===== src/rtl/piradip_axil_regbank_bridge.sv =====
// AXI4-Lite subordinate bridging onto the register-server port, with decoupled AW/W holding,
// configurable read-server latency and SLVERR decode of out-of-range register numbers.
module piradip_axil_regbank_bridge #(
   parameter int ADDR_WIDTH    = 8,
   parameter int DATA_WIDTH    = 32,
   parameter int NUM_REGS      = 16,
   parameter int READ_LATENCY  = 1,
   parameter int ERR_CNT_WIDTH = 16,
   localparam int ADDR_LSB     = $clog2(DATA_WIDTH / 8),
   localparam int REG_BITS     = ADDR_WIDTH - ADDR_LSB,
   localparam int STRB_W       = DATA_WIDTH / 8
) (
   input  logic                     aclk,
   input  logic                     areset,
   input  logic [ADDR_WIDTH-1:0]    s_awaddr,
   input  logic [2:0]               s_awprot,
   input  logic                     s_awvalid,
   output logic                     s_awready,
   input  logic [DATA_WIDTH-1:0]    s_wdata,
   input  logic [STRB_W-1:0]        s_wstrb,
   input  logic                     s_wvalid,
   output logic                     s_wready,
   output logic [1:0]               s_bresp,
   output logic                     s_bvalid,
   input  logic                     s_bready,
   input  logic [ADDR_WIDTH-1:0]    s_araddr,
   input  logic [2:0]               s_arprot,
   input  logic                     s_arvalid,
   output logic                     s_arready,
   output logic [DATA_WIDTH-1:0]    s_rdata,
   output logic [1:0]               s_rresp,
   output logic                     s_rvalid,
   input  logic                     s_rready,
   output logic                     wren,
   output logic [REG_BITS-1:0]      wreg_no,
   output logic [DATA_WIDTH-1:0]    wreg_data,
   output logic [STRB_W-1:0]        wstrb,
   output logic                     rden,
   output logic [REG_BITS-1:0]      rreg_no,
   input  logic [DATA_WIDTH-1:0]    rreg_data,
   output logic [ERR_CNT_WIDTH-1:0] err_count
);

   localparam logic [1:0] RESP_OKAY   = 2'b00;
   localparam logic [1:0] RESP_SLVERR = 2'b10;

   logic                     r_aw_full, r_w_full, r_ar_full;
   logic                     r_bvalid, r_rvalid, r_rd_busy;
   logic [REG_BITS-1:0]      r_aw_regno, r_ar_regno;
   logic [DATA_WIDTH-1:0]    r_wdata, r_rdata;
   logic [STRB_W-1:0]        r_wstrb;
   logic [1:0]               r_bresp, r_rresp;
   logic [2:0]               r_rd_cnt;
   logic [ERR_CNT_WIDTH-1:0] r_err_cnt;

   logic       w_aw_hs, w_w_hs, w_ar_hs;
   logic       w_wr_issue, w_rd_issue, w_wr_ok, w_rd_ok, w_rd_sample;
   logic [1:0] w_err_inc;
   logic       w_unused;

   function automatic logic in_range(input logic [REG_BITS-1:0] regno);
      return 32'(regno) < 32'(NUM_REGS);
   endfunction

   function automatic logic [ERR_CNT_WIDTH-1:0] sat_add(input logic [ERR_CNT_WIDTH-1:0] cnt,
                                                        input logic [1:0] inc);
      logic [ERR_CNT_WIDTH:0] sum;
      sum = {1'b0, cnt} + (ERR_CNT_WIDTH + 1)'(inc);
      return sum[ERR_CNT_WIDTH] ? {ERR_CNT_WIDTH{1'b1}} : sum[ERR_CNT_WIDTH-1:0];
   endfunction

   assign w_unused = ^{s_awprot, s_arprot, s_awaddr[ADDR_LSB-1:0], s_araddr[ADDR_LSB-1:0]};

   assign s_awready = ~r_aw_full & ~areset;
   assign s_wready  = ~r_w_full & ~areset;
   assign s_arready = ~r_ar_full & ~areset;

   assign w_aw_hs = s_awvalid & s_awready;
   assign w_w_hs  = s_wvalid & s_wready;
   assign w_ar_hs = s_arvalid & s_arready;

   // Issue gating with areset keeps a held transaction from leaking a strobe during reset.
   assign w_wr_ok     = in_range(r_aw_regno);
   assign w_rd_ok     = in_range(r_ar_regno);
   assign w_wr_issue  = r_aw_full & r_w_full & ~r_bvalid & ~areset;
   assign w_rd_issue  = r_ar_full & ~r_rd_busy & ~r_rvalid & ~areset;
   assign w_rd_sample = r_rd_busy & (r_rd_cnt == 3'(READ_LATENCY));
   assign w_err_inc   = 2'(w_wr_issue & ~w_wr_ok) + 2'(w_rd_issue & ~w_rd_ok);

   assign wren      = w_wr_issue & w_wr_ok;
   assign wreg_no   = r_aw_regno;
   assign wreg_data = r_wdata;
   assign wstrb     = r_wstrb;
   assign rden      = w_rd_issue & w_rd_ok;
   assign rreg_no   = r_ar_regno;

   assign s_bvalid  = r_bvalid;
   assign s_bresp   = r_bresp;
   assign s_rvalid  = r_rvalid;
   assign s_rresp   = r_rresp;
   assign s_rdata   = r_rdata;
   assign err_count = r_err_cnt;

   // Holding-register payloads: only meaningful while their full flag is set.
   always_ff @(posedge aclk) begin
      if (w_aw_hs) r_aw_regno <= s_awaddr[ADDR_WIDTH-1:ADDR_LSB];
      if (w_w_hs) begin
         r_wdata <= s_wdata;
         r_wstrb <= s_wstrb;
      end
      if (w_ar_hs) r_ar_regno <= s_araddr[ADDR_WIDTH-1:ADDR_LSB];
   end

   always_ff @(posedge aclk) begin
      if (areset) begin
         r_aw_full <= 1'b0;
         r_w_full  <= 1'b0;
         r_ar_full <= 1'b0;
         r_bvalid  <= 1'b0;
         r_bresp   <= RESP_OKAY;
         r_rvalid  <= 1'b0;
         r_rresp   <= RESP_OKAY;
         r_rdata   <= '0;
         r_rd_busy <= 1'b0;
         r_rd_cnt  <= 3'd0;
         r_err_cnt <= '0;
      end else begin
         if (w_aw_hs)         r_aw_full <= 1'b1;
         else if (w_wr_issue) r_aw_full <= 1'b0;
         if (w_w_hs)          r_w_full  <= 1'b1;
         else if (w_wr_issue) r_w_full  <= 1'b0;
         if (w_ar_hs)         r_ar_full <= 1'b1;
         else if (w_rd_issue) r_ar_full <= 1'b0;

         if (w_wr_issue) begin
            r_bvalid <= 1'b1;
            r_bresp  <= w_wr_ok ? RESP_OKAY : RESP_SLVERR;
         end else if (r_bvalid && s_bready) begin
            r_bvalid <= 1'b0;
         end

         // Read pipeline: r_rd_cnt counts cycles since rden, sampling when it reaches READ_LATENCY.
         if (w_rd_issue) begin
            if (!w_rd_ok) begin
               r_rvalid <= 1'b1;
               r_rdata  <= '0;
               r_rresp  <= RESP_SLVERR;
            end else if (READ_LATENCY == 0) begin
               r_rvalid <= 1'b1;
               r_rdata  <= rreg_data;
               r_rresp  <= RESP_OKAY;
            end else begin
               r_rd_busy <= 1'b1;
               r_rd_cnt  <= 3'd1;
            end
         end else if (w_rd_sample) begin
            r_rd_busy <= 1'b0;
            r_rvalid  <= 1'b1;
            r_rdata   <= rreg_data;
            r_rresp   <= RESP_OKAY;
         end else begin
            if (r_rd_busy) r_rd_cnt <= r_rd_cnt + 3'd1;
            if (r_rvalid && s_rready) r_rvalid <= 1'b0;
         end

         if (w_err_inc != 2'd0) r_err_cnt <= sat_add(r_err_cnt, w_err_inc);
      end
   end

endmodule


===== config.mk =====
export PLATFORM = ihp-sg13g2
export DESIGN_NAME = piradip_axil_regbank_bridge
export DESIGN_NICKNAME = d
export VERILOG_FILES = /design/src/rtl/piradip_axil_regbank_bridge.sv
export SDC_FILE = /design/constraint.sdc
export NUM_CORES = 1
export LEC_CHECK = 0
export BUFFER_PORTS_ARGS = -buffer_cell sg13g2_buf_4
export CORE_ASPECT_RATIO = 0.8
export CORE_MARGIN = 20
export CORE_UTILIZATION = 51
export CTS_BUF_LIST = sg13g2_buf_8
export DETAILED_ROUTE_END_ITERATION = 12
export PLACE_DENSITY_LB_ADDON = 0.1
export SLEW_MARGIN = 10
export SYNTH_ARGS = -nofsm -noshare
export SYNTH_HDL_FRONTEND = slang
export SYNTH_SLANG_ARGS = --single-unit

===== constraint.sdc =====
create_clock -name aclk -period 1.3 [get_ports aclk]
set_input_delay 0.195 -clock aclk [delete_from_list [all_inputs] [get_ports aclk]]
set_output_delay 0.195 -clock aclk [all_outputs]
set_load 0.02 [all_outputs]

==> flow_metrics.env, run 1 <==
export IMPL_layout_cells_non_filler=814
export IMPL_violations="max-fanout violations"
export IMPL_hold_class="primary input to register"
export IMPL_end_kind="register"
export IMPL_synth_area_um2=8900
export IMPL_hold_viol=0
export IMPL_cts_path_max_buffers=2
export IMPL_first_iter_violations=212
export IMPL_firstDrtPassIters=4
export IMPL_numCtsBuffers=17
export IMPL_worstSetupPathType="register to register"
export IMPL_areaGrowthSynthToFinish_pct=48.1
export IMPL_gp_congestion=0.571
export IMPL_antenna_found_initial=0
export IMPL_io_pins=204
export IMPL_clockRootBuffer="buf_8"
export IMPL_nWellTaps=0
export IMPL_grt_pass1_vias=4621
export IMPL_syn_inst=461
export IMPL_routed_wl_mm=20.6
export IMPL_finalCritPeriodShare_pct=97.1
export IMPL_outcome="finished with violations"
export IMPL_worst_ir_drop_vdd_v=0.00562
export IMPL_yosysWarnings=1
export IMPL_rsz0062_at_grt="yes"
export IMPL_cp_start_kind="register"
export IMPL_slew_headroom_pct=91.0
export IMPL_cts_tree="done"
export IMPL_rows=30
export IMPL_max_cap_violations=0
export IMPL_wl_per_cell_um=25.3
export IMPL_leakage_uw=0.327
export IMPL_htree_levels=4
export IMPL_via_per_inst=5.31
export IMPL_nets=908
export IMPL_dp_cells=784
export IMPL_yosys_register_bits=107
export IMPL_clk_pin_slew_ns=0.03
export IMPL_synth_cell_type_count=32
export IMPL_worstPathArrival_ns=1.34
export IMPL_num_vias=4319
export IMPL_fanout_violations=1
export IMPL_clock_skew_ns=0.00474
export IMPL_required_ns=1.38
export IMPL_fmax_mhz=793
export IMPL_diodes=0
export IMPL_port_buffers=191
export IMPL_dp_hpwl_mm=17.0
export IMPL_insertion_delay_ns=0.23
export IMPL_fill_cells=680
export IMPL_drc=0
export IMPL_grt_pass1_wl_mm=31.7
export IMPL_grt_max_degree=17
export IMPL_dieWidth_um=188
export IMPL_core_area_um2=16700
export IMPL_power_density_nw_per_um2=597
export IMPL_synth_ff_type="dfrbpq_1"
export IMPL_yosysSeqAreaShare_pct=58.9
export IMPL_setup_violations_final=0
export IMPL_worst_path_max_fanout=3
export IMPL_hold_slack_ns=0.133
export IMPL_cts_sinks=107
export IMPL_drive_gt1_share_pct=29.4
export IMPL_start_util_pct=53.2
export IMPL_worstMarginPinSlew_ns=0.226
export IMPL_final_antenna_net_count=0
export IMPL_synth_area_per_cell_um2=19.3
export IMPL_grt_usage_pct=9.38
export IMPL_grt_overflow=0
export IMPL_layout_min_cycle_time_ns=1.26
export IMPL_die_area_um2=29700
export IMPL_slew_violations=0
export IMPL_die_h_um=158
==> flip-flops by register name (all words and copies together) (netlist names) <==
register and cells:
s_rdata 32, wreg_data 32, err_count 16, rreg_no 6, wreg_no 6, wstrb 4
r_rd_cnt 3, r_ar_full 1, r_aw_full 1, r_rd_busy 1, r_w_full 1, s_bresp 1
s_bvalid 1, s_rresp 1, s_rvalid 1
==> critical path, cell delays in order (launching register included) <==
cell	delay (ns)
dfrbpq_1	0.17
nand3b_1	0.16
or3_1	0.23
buf_1	0.10
nor3_1	0.18
o21ai_1	0.10
a221oi_1	0.18
==> metal layers <==
metal / vias up / global-route usage, % / part of all wire, % / routed length (um)
Metal1: 2304 / - / - / -
Metal2: 1912 / 24.9 / 56 / 11500
Metal3: 103 / 14.1 / 42 / 8650
Metal4: 0 / 0.0315 / 2.2 / 452
Metal5: - / 0 / 0 / 0
==> cell usage after synthesis (6+ instances only) <==
cell / number / area [um^2]
or2_1: 6 / 54.4
and2_1: 8 / 72.6
buf_1: 27 / 196
a21oi_1: 47 / 426
and4_1: 6 / 87.1
nor3_1: 13 / 118
nand3_1: 49 / 445
inv_1: 11 / 59.9
o21ai_1: 17 / 154
dfrbpq_1: 107 / 5240
nand2_1: 43 / 312
buf_2: 7 / 63.5
nor2_1: 19 / 138
mux2_1: 49 / 889
nand4_1: 14 / 152
==> final timing paths <==
path,depth (start not counted),end,from,slack [ns]
worst min register to register,2,s_bresp[1]$_SDFFE_PP0P_,s_bresp[1]$_SDFFE_PP0P_,0.31
worst max register to register,6,err_count[9]$_SDFFE_PP0P_,s_bvalid$_SDFFE_PP0P_,0.04
worst min-delay path,3,s_rdata[20]$_SDFFE_PP0P_,rreg_data[20],0.13
worst max-delay path,6,err_count[9]$_SDFFE_PP0P_,s_bvalid$_SDFFE_PP0P_,0.04
==> power by group <==
| group | switching (uW) | internal (uW) | total [uW] |
|---|---|---|---|
| Combinational | 519 | 634 | 1150 |
| Sequential | 129 | 4840 | 4970 |
| Clock | 782 | 965 | 1750 |
==> per-stage QoR <==
stage	utilization [%]	power [uW]	setup WS, ns	area (um^2)	setup TNS (ns)
after detailed placement	75.5	6150	-0.00242	12600	-0.00242
after floorplan	-	5490	0.0932	9670	0
after global routing	78.8	8120	-0.0400	13200	-0.302
final	78.8	7870	0.0382	13200	0
after CTS	78.1	7910	0.00273	13000	0
after global placement	75.5	6120	0.0405	12600	0
==> placed cells by master (no fill, tap or decap), types with 2 or more instances in the layout <==
| master | instances |
|---|---|
| nor3_1 | 13 |
| nand4_1 | 14 |
| nand2_2 | 2 |
| nor2b_1 | 3 |
| nor2_2 | 3 |
| mux2_1 | 49 |
| xnor2_1 | 3 |
| or2_1 | 6 |
| or3_1 | 2 |
| nor4_2 | 3 |
| tiehi | 107 |
| a221oi_1 | 4 |
| and2_1 | 8 |
| nand3_1 | 49 |
| nand2_1 | 41 |
| a21o_1 | 3 |
| buf_2 | 15 |
| o21ai_1 | 17 |
| tielo | 2 |
| and3_1 | 2 |
| and4_1 | 6 |
| buf_1 | 53 |
| buf_4 | 193 |
| nand3b_1 | 2 |
| a21oi_1 | 46 |
| dfrbpq_1 | 106 |
| inv_1 | 16 |
| nor2_1 | 17 |
| or4_1 | 4 |
| buf_8 | 18 |
==> timing repair <==
action,4_1_cts,5_1_grt
gates resized for setup,1,18
setup endpoints to repair,4,25
pin swaps,0,9
setup buffers,0,8
hold buffers,0,0
==> layout make-up <==
cell class / instances / area (um^2) / area share (%)
flip-flops and latches: 107 / 5240 / 39.8
repair buffers: 262 / 3350 / 25.4
clock buffers: 17 / 401 / 3.04
tie cells: 109 / 791 / 6.00
inverters: 12 / 70.8 / 0.537
clock inverters: 5 / 27.2 / 0.207
multi-input cells: 302 / 3300 / 25.0
==> logic make-up (layout without fill, tap and decap cells) <==
| family | count (synthesis) | after routing | share of synthesized area [%] |
|---|---|---|---|
| AOI/OAI and AO/OA | 72 | 72 | 7.75 |
| other | 2 | 109 | 0.163 |
| buffers and inverters | 50 | 296 | 4.36 |
| and+or+nand+nor | 178 | 178 | 18.3 |
| muxes | 49 | 49 | 9.99 |
| xor gates and xnor gates | 3 | 3 | 0.489 |
| DFF | 107 | 107 | 58.9 |
(Power assumes the default switching activity.)
==> run 2, diff against run 1 <==
--- a/config.mk
+++ b/config.mk
@@ -5,6 +5,7 @@
 export SDC_FILE = /design/constraint.sdc
 export NUM_CORES = 1
 export LEC_CHECK = 0
+export ABC_CLOCK_PERIOD_IN_PS = 1300
 export BUFFER_PORTS_ARGS = -buffer_cell sg13g2_buf_4
 export CORE_ASPECT_RATIO = 0.8
 export CORE_MARGIN = 20
@@ -12,6 +13,7 @@
 export CTS_BUF_LIST = sg13g2_buf_8
 export DETAILED_ROUTE_END_ITERATION = 12
 export PLACE_DENSITY_LB_ADDON = 0.1
+export SETUP_SLACK_MARGIN = 0.15
 export SLEW_MARGIN = 10
 export SYNTH_ARGS = -nofsm -noshare
 export SYNTH_HDL_FRONTEND = slang
==> run 2 against run 1 <==
Compared with the run above: the run still ends with max-fanout violations unresolved; via count is 2.0% higher; non-clock buffer count is 16 higher; cell area is 2.5% higher; register-to-register slack better by 0.05 ns; final cell count is 2.9% higher; fmax is 3.8% higher; critical path depth stayed put.
==> flow_metrics.env, run 2 (synthesis results as in run 1) <==
export IMPL_first_iter_violations=215
export IMPL_finalCritPeriodShare_pct=93.5
export IMPL_hold_viol=0
export IMPL_grt_usage_pct=9.53
export IMPL_nets=924
export IMPL_clockRootBuffer="buf_8"
export IMPL_crit_path_end="err_count[14]$_SDFFE_PP0P_"
export IMPL_power_density_nw_per_um2=589
export IMPL_grt_max_degree=17
export IMPL_drive_gt1_share_pct=33.5
export IMPL_worst_path_max_fanout=5
export IMPL_final_antenna_net_count=0
export IMPL_crit_chain="and4_2, nand2_2, buf_1, nor4_2, nand3_1, a221oi_1"
export IMPL_violations="max-fanout violations"
export IMPL_cp_startpoint="err_count[4]$_SDFFE_PP0P_"
export IMPL_numCtsBuffers=17
export IMPL_tns_ns=0
export IMPL_insertion_delay_ns=0.24
export IMPL_leakage_uw=0.312
export IMPL_grt_pass1_vias=4637
export IMPL_max_cap_violations=0
export IMPL_grt_overflow=0
export IMPL_cts_path_max_buffers=2
export IMPL_start_util_pct=53.2
export IMPL_worst_r2r_cell_count=6
export IMPL_gp_congestion=0.588
export IMPL_drc=0
export IMPL_layout_min_cycle_time_ns=1.22
export IMPL_cp_start_kind="register"
export IMPL_cts_sinks=107
export IMPL_nWellTaps=0
export IMPL_dieWidth_um=188
export IMPL_htree_levels=4
export IMPL_io_pins=204
export IMPL_critPathBufInv=1
export IMPL_finalInstanceArea_um2=13500
export IMPL_dp_hpwl_mm=17.0
export IMPL_crit_slowest_cell="and4_2"
export IMPL_num_vias=4407
export IMPL_worstMarginPinSlew_ns=0.228
export IMPL_diodes=0
export IMPL_regArea_um2=5270
export IMPL_end_kind="register"
export IMPL_cts_tree="done"
export IMPL_setup_violations_final=0
export IMPL_worstPathArrival_ns=1.30
export IMPL_areaGrowthSynthToFinish_pct=51.8
export IMPL_core_area_um2=16700
export IMPL_cpPeakStageDelay_ns=0.23
export IMPL_wl_per_cell_um=25.3
export IMPL_reg2reg_to="err_count[14]$_SDFFE_PP0P_"
export IMPL_path_delay_family="simple AND/OR/NAND/NOR gates"
export IMPL_fanout_violations=1
export IMPL_fmax_mhz=823
export IMPL_hold_class="primary input to register"
export IMPL_reg2reg_slack_ns=0.08
export IMPL_via_per_inst=5.26
export IMPL_postPlaceCellArea_um2=12600
export IMPL_die_area_um2=29700
export IMPL_slew_violations=0
export IMPL_antenna_found_initial=0
export IMPL_multi_input_area_um2=3350
export IMPL_clock_skew_ns=0.00928
export IMPL_fill_cells=651
export IMPL_cp_depth=6
export IMPL_mostFrequentLayoutCells="buf_4, tiehi, dfrbpq_1"
export IMPL_final_common_cell="buf_4"
export IMPL_clk_pin_slew_ns=0.03
export IMPL_slew_headroom_pct=90.9
export IMPL_worstSetupPathType="register to register"
export IMPL_rsz0062_at_grt="yes"
export IMPL_grt_pass1_wl_mm=32.0
export IMPL_die_h_um=158
export IMPL_port_buffers=191
export IMPL_firstDrtPassIters=5
export IMPL_required_ns=1.39
export IMPL_routed_wl_mm=21.2
export IMPL_rows=30
export IMPL_outcome="finished with violations"
export IMPL_rr_startpoint="err_count[4]$_SDFFE_PP0P_"
export IMPL_worst_ir_drop_vdd_v=0.00687
run 2: cell types whose count changed in the layout (fill, tap and decap cells not counted), sizes merged:
cell	change
buf	+16
inv	+8
run 2: per-stage QoR:
stage                     instances  total power, uW  utilization [%]  setup slack (ns)  hold WS, ns
after floorplan                 568             5490                -             0.130        0.275
after global placement          785             6120             75.7            0.0250        0.288
after detailed placement        785             6150             75.7           -0.0245        0.293
after CTS                       827             7990             79.7            0.0793        0.114
after global routing            838             8210             80.8            0.0277       0.0924
final                           838             7950             80.8            0.0850        0.125
run 2: timing repair:
| action | CTS | global route |
|---|---|---|
| setup buffers | 12 | 11 |
| pin swaps | 12 | 17 |
| endpoints found under the setup margin | 51 | 47 |
| resized for setup | 31 | 27 |
| hold buffers | 0 | 0 |
run 2: worst min-delay path by stage:
stage | from | end | slack (ns) | cells past startpoint
floorplan | r_rd_cnt[0]$_SDFFE_PP0P_ | r_rd_cnt[0]$_SDFFE_PP0P_ | 0.27 | 2
global placement | r_rd_cnt[0]$_SDFFE_PP0P_ | r_rd_cnt[0]$_SDFFE_PP0P_ | 0.29 | 2
detailed placement | r_rd_cnt[0]$_SDFFE_PP0P_ | r_rd_cnt[0]$_SDFFE_PP0P_ | 0.29 | 2
CTS | rreg_data[31] | s_rdata[31]$_SDFFE_PP0P_ | 0.11 | 3
global route | rreg_data[19] | s_rdata[19]$_SDFFE_PP0P_ | 0.09 | 3
finish | rreg_data[12] | s_rdata[12]$_SDFFE_PP0P_ | 0.13 | 3
run 2: worst reg2reg max path: stages, from the launching register on:
cell and delay, ns:
dfrbpq_2 0.20, and4_2 0.23, nand2_2 0.10, buf_1 0.10, nor4_2 0.18, nand3_1 0.12
a221oi_1 0.15
run 2: layout make-up:
| cell class | count | area share (%) |
|---|---|---|
| multi-input cells | 302 | 24.8 |
| flip-flops and latches | 107 | 39.0 |
| repair buffers | 278 | 26.3 |
| inverters | 12 | 0.524 |
| clock buffers | 17 | 2.97 |
| clock inverters | 13 | 0.524 |
| tie cells | 109 | 5.86 |
run 2: power breakdown:
part           internal [uW]  switching (uW)
logic                    650             523
registers               4840             128
clock network            985             820
total                   6480            1470
run 2: layer usage:
layer / wire length (um) / track usage (%) / up-vias
Metal5: 0 / 0 / -
Metal4: 392 / 0 / 0
Metal3: 8680 / 14.2 / 89
Metal2: 12200 / 25.5 / 1973
Metal1: - / - / 2345
==> run 3, diff against run 2 <==
--- a/config.mk
+++ b/config.mk
@@ -12,6 +12,7 @@
 export CORE_UTILIZATION = 51
 export CTS_BUF_LIST = sg13g2_buf_8
 export DETAILED_ROUTE_END_ITERATION = 12
+export GPL_TIMING_DRIVEN = 0
 export PLACE_DENSITY_LB_ADDON = 0.1
 export SETUP_SLACK_MARGIN = 0.15
 export SLEW_MARGIN = 10
==> run 3 against run 2 <==
Compared with the run above: the flow still finishes with violations (max-fanout violations); first-iteration DRC count up 14%; combinational power up 7%; flip-flop and latch count stayed put; critical path depth increased by 2; utilization is 2.6 points higher; fmax is 4.0% lower; clock skew fell by 0.0028 ns; clock power about the same; critical path type unchanged; largest cell class unchanged; largest power group unchanged; highest routed layer unchanged.
==> flow_metrics.env, run 3 (synthesis results as in run 1) <==
export IMPL_reg2reg_slack_ns=0.03
export IMPL_dp_hpwl_mm=17.3
export IMPL_fin_ws_ns=0.0342
export IMPL_leakage_uw=0.308
export IMPL_fill_cells=587
export IMPL_wl_per_cell_um=26.6
export IMPL_crit_slowest_cell="dfrbpq_2"
export IMPL_clk_pin_slew_ns=0.04
export IMPL_slew_violations=0
export IMPL_gp_congestion=0.588
export IMPL_worst_ir_drop_vdd_v=0.00869
export IMPL_grt_max_degree=17
export IMPL_insertion_delay_ns=0.24
export IMPL_postPlaceCellArea_um2=12700
export IMPL_holdPathEnd="s_rdata[15]$_SDFFE_PP0P_"
export IMPL_worstMarginPinSlew_ns=0.232
export IMPL_fanout_violations=1
export IMPL_cts_sinks=107
export IMPL_diodes=0
export IMPL_worst_path_max_fanout=6
export IMPL_setup_violations_final=0
export IMPL_numCtsBuffers=17
export IMPL_cts_path_max_buffers=2
export IMPL_fmax_mhz=790
export IMPL_required_ns=1.39
export IMPL_core_area_um2=16700
export IMPL_final_common_cell="buf_4"
export IMPL_violations="max-fanout violations"
export IMPL_drive_gt1_share_pct=33.9
export IMPL_worstPathArrival_ns=1.36
export IMPL_die_h_um=158
export IMPL_worstSetupPathType="register to register"
export IMPL_hold_class="primary input to register"
export IMPL_grt_overflow=0
export IMPL_drc=0
export IMPL_hold_viol=0
export IMPL_nets=943
export IMPL_critPathBufInv=3
export IMPL_areaGrowthSynthToFinish_pct=56.7
export IMPL_end_kind="register"
export IMPL_nWellTaps=0
export IMPL_final_antenna_net_count=0
export IMPL_dieWidth_um=188
export IMPL_max_cap_violations=0
export IMPL_antenna_found_initial=0
export IMPL_place_worst_setup_slack_ns=-0.383
export IMPL_finalCritPeriodShare_pct=97.4
export IMPL_rr_startpoint="err_count[4]$_SDFFE_PP0P_"
export IMPL_cp_start_kind="register"
export IMPL_mostFrequentLayoutCells="buf_4, tiehi, dfrbpq_1"
export IMPL_htree_levels=4
export IMPL_worst_r2r_cell_count=8
export IMPL_routed_wl_mm=22.8
export IMPL_outcome="finished with violations"
export IMPL_num_vias=4602
export IMPL_layout_cells_non_filler=856
export IMPL_min_delay_start="rreg_data[15]"
export IMPL_layout_min_cycle_time_ns=1.27
export IMPL_via_per_inst=5.38
export IMPL_cpPeakStageDelay_ns=0.19
export IMPL_reg2reg_to="err_count[14]$_SDFFE_PP0P_"
export IMPL_grt_pass1_vias=4624
export IMPL_finalInstanceArea_um2=13900
export IMPL_clockRootBuffer="buf_8"
export IMPL_port_buffers=190
export IMPL_start_util_pct=53.2
export IMPL_path_delay_family="simple AND/OR/NAND/NOR gates"
export IMPL_firstDrtPassIters=4
export IMPL_first_iter_violations=245
export IMPL_grt_pass1_wl_mm=32.9
export IMPL_dp_cells=785
export IMPL_power_density_nw_per_um2=576
export IMPL_rows=30
export IMPL_cts_tree="done"
export IMPL_rsz0062_at_grt="yes"
export IMPL_grt_usage_pct=9.86
export IMPL_io_pins=204
export IMPL_min_path_cells=3
export IMPL_slew_headroom_pct=90.8
export IMPL_clock_skew_ns=0.00653
export IMPL_die_area_um2=29700
export IMPL_crit_chain="and4_1, buf_8, buf_16, nand2_2, buf_1, nor4_2, nand3_1, a221oi_1"
==> run 3: changes by cell type in the layout (fill, tap and decap cells not counted), moves of 2 or more <==
cell | before | now
buf_2 | 27 | 24
buf_8 | 21 | 33
and4_2 | 2 | 0
and4_1 | 4 | 6
buf_4 | 196 | 199
buf_16 | 0 | 3
buf_1 | 51 | 55
==> run 3: what timing repair did <==
action                                  CTS  global route
hold buffers                              0             0
endpoints found under the setup margin   79            75
gates resized for setup                  63            31
setup buffers                            24            18
pin swaps                                21            31
==> run 3: through the flow <==
step | total power (uW) | TNS (ns) | hold WS (ns) | utilization, %
final | 8030 | 0 | 0.124 | 83.5
after global routing | 8280 | -0.259 | 0.110 | 83.5
after CTS | 8020 | 0 | 0.115 | 81.4
after detailed placement | 6160 | -17.16 | 0.294 | 75.8
after global placement | 6100 | -0.0194 | 0.288 | 74.7
after floorplan | 5490 | 0 | 0.275 | -
==> run 3: area by class of cell <==
class	count	area [um^2]	area share (%)
flip-flops and latches	107	5260	37.7
repair buffers	259	3570	25.6
multi-input cells	302	3330	23.9
tie cells	109	791	5.67
plain buffers	38	450	3.23
clock buffers	17	401	2.88
inverters	12	70.8	0.507
clock inverters	12	65.3	0.468
==> run 3: worst max path at each step <==
stage / startpoint / slack (ns) / cells past startpoint / end
floorplan: areset / 0.13 / 6 / wreg_data[10]$_DFFE_PP_
global route: s_bvalid$_SDFFE_PP0P_ / -0.04 / 8 / err_count[10]$_SDFFE_PP0P_
detailed placement: areset / -0.38 / 11 / s_rdata[26]$_SDFFE_PP0P_
CTS: s_bvalid$_SDFFE_PP0P_ / 0.04 / 8 / err_count[11]$_SDFFE_PP0P_
global placement: areset / -0.02 / 8 / err_count[9]$_SDFFE_PP0P_
finish: err_count[4]$_SDFFE_PP0P_ / 0.03 / 8 / err_count[14]$_SDFFE_PP0P_
==> run 3: worst register-to-register path: stages (launching register included) <==
cell and delay (ns):
dfrbpq_2 0.19, and4_1 0.18, buf_8 0.09, buf_16 0.07
nand2_2 0.05, buf_1 0.11, nor4_2 0.16, nand3_1 0.13
a221oi_1 0.14
==> run 3: report_power, final <==
part	switching (uW)	internal, uW
registers	132	4840
clock network	822	982
logic	548	701
total	1500	6530
==> run 3: metal layers <==
metal   track usage (%)  wire [um]
Metal2             26.2      12600
Metal5                0          0
Metal4           0.0472        753
Metal3             14.8       9440
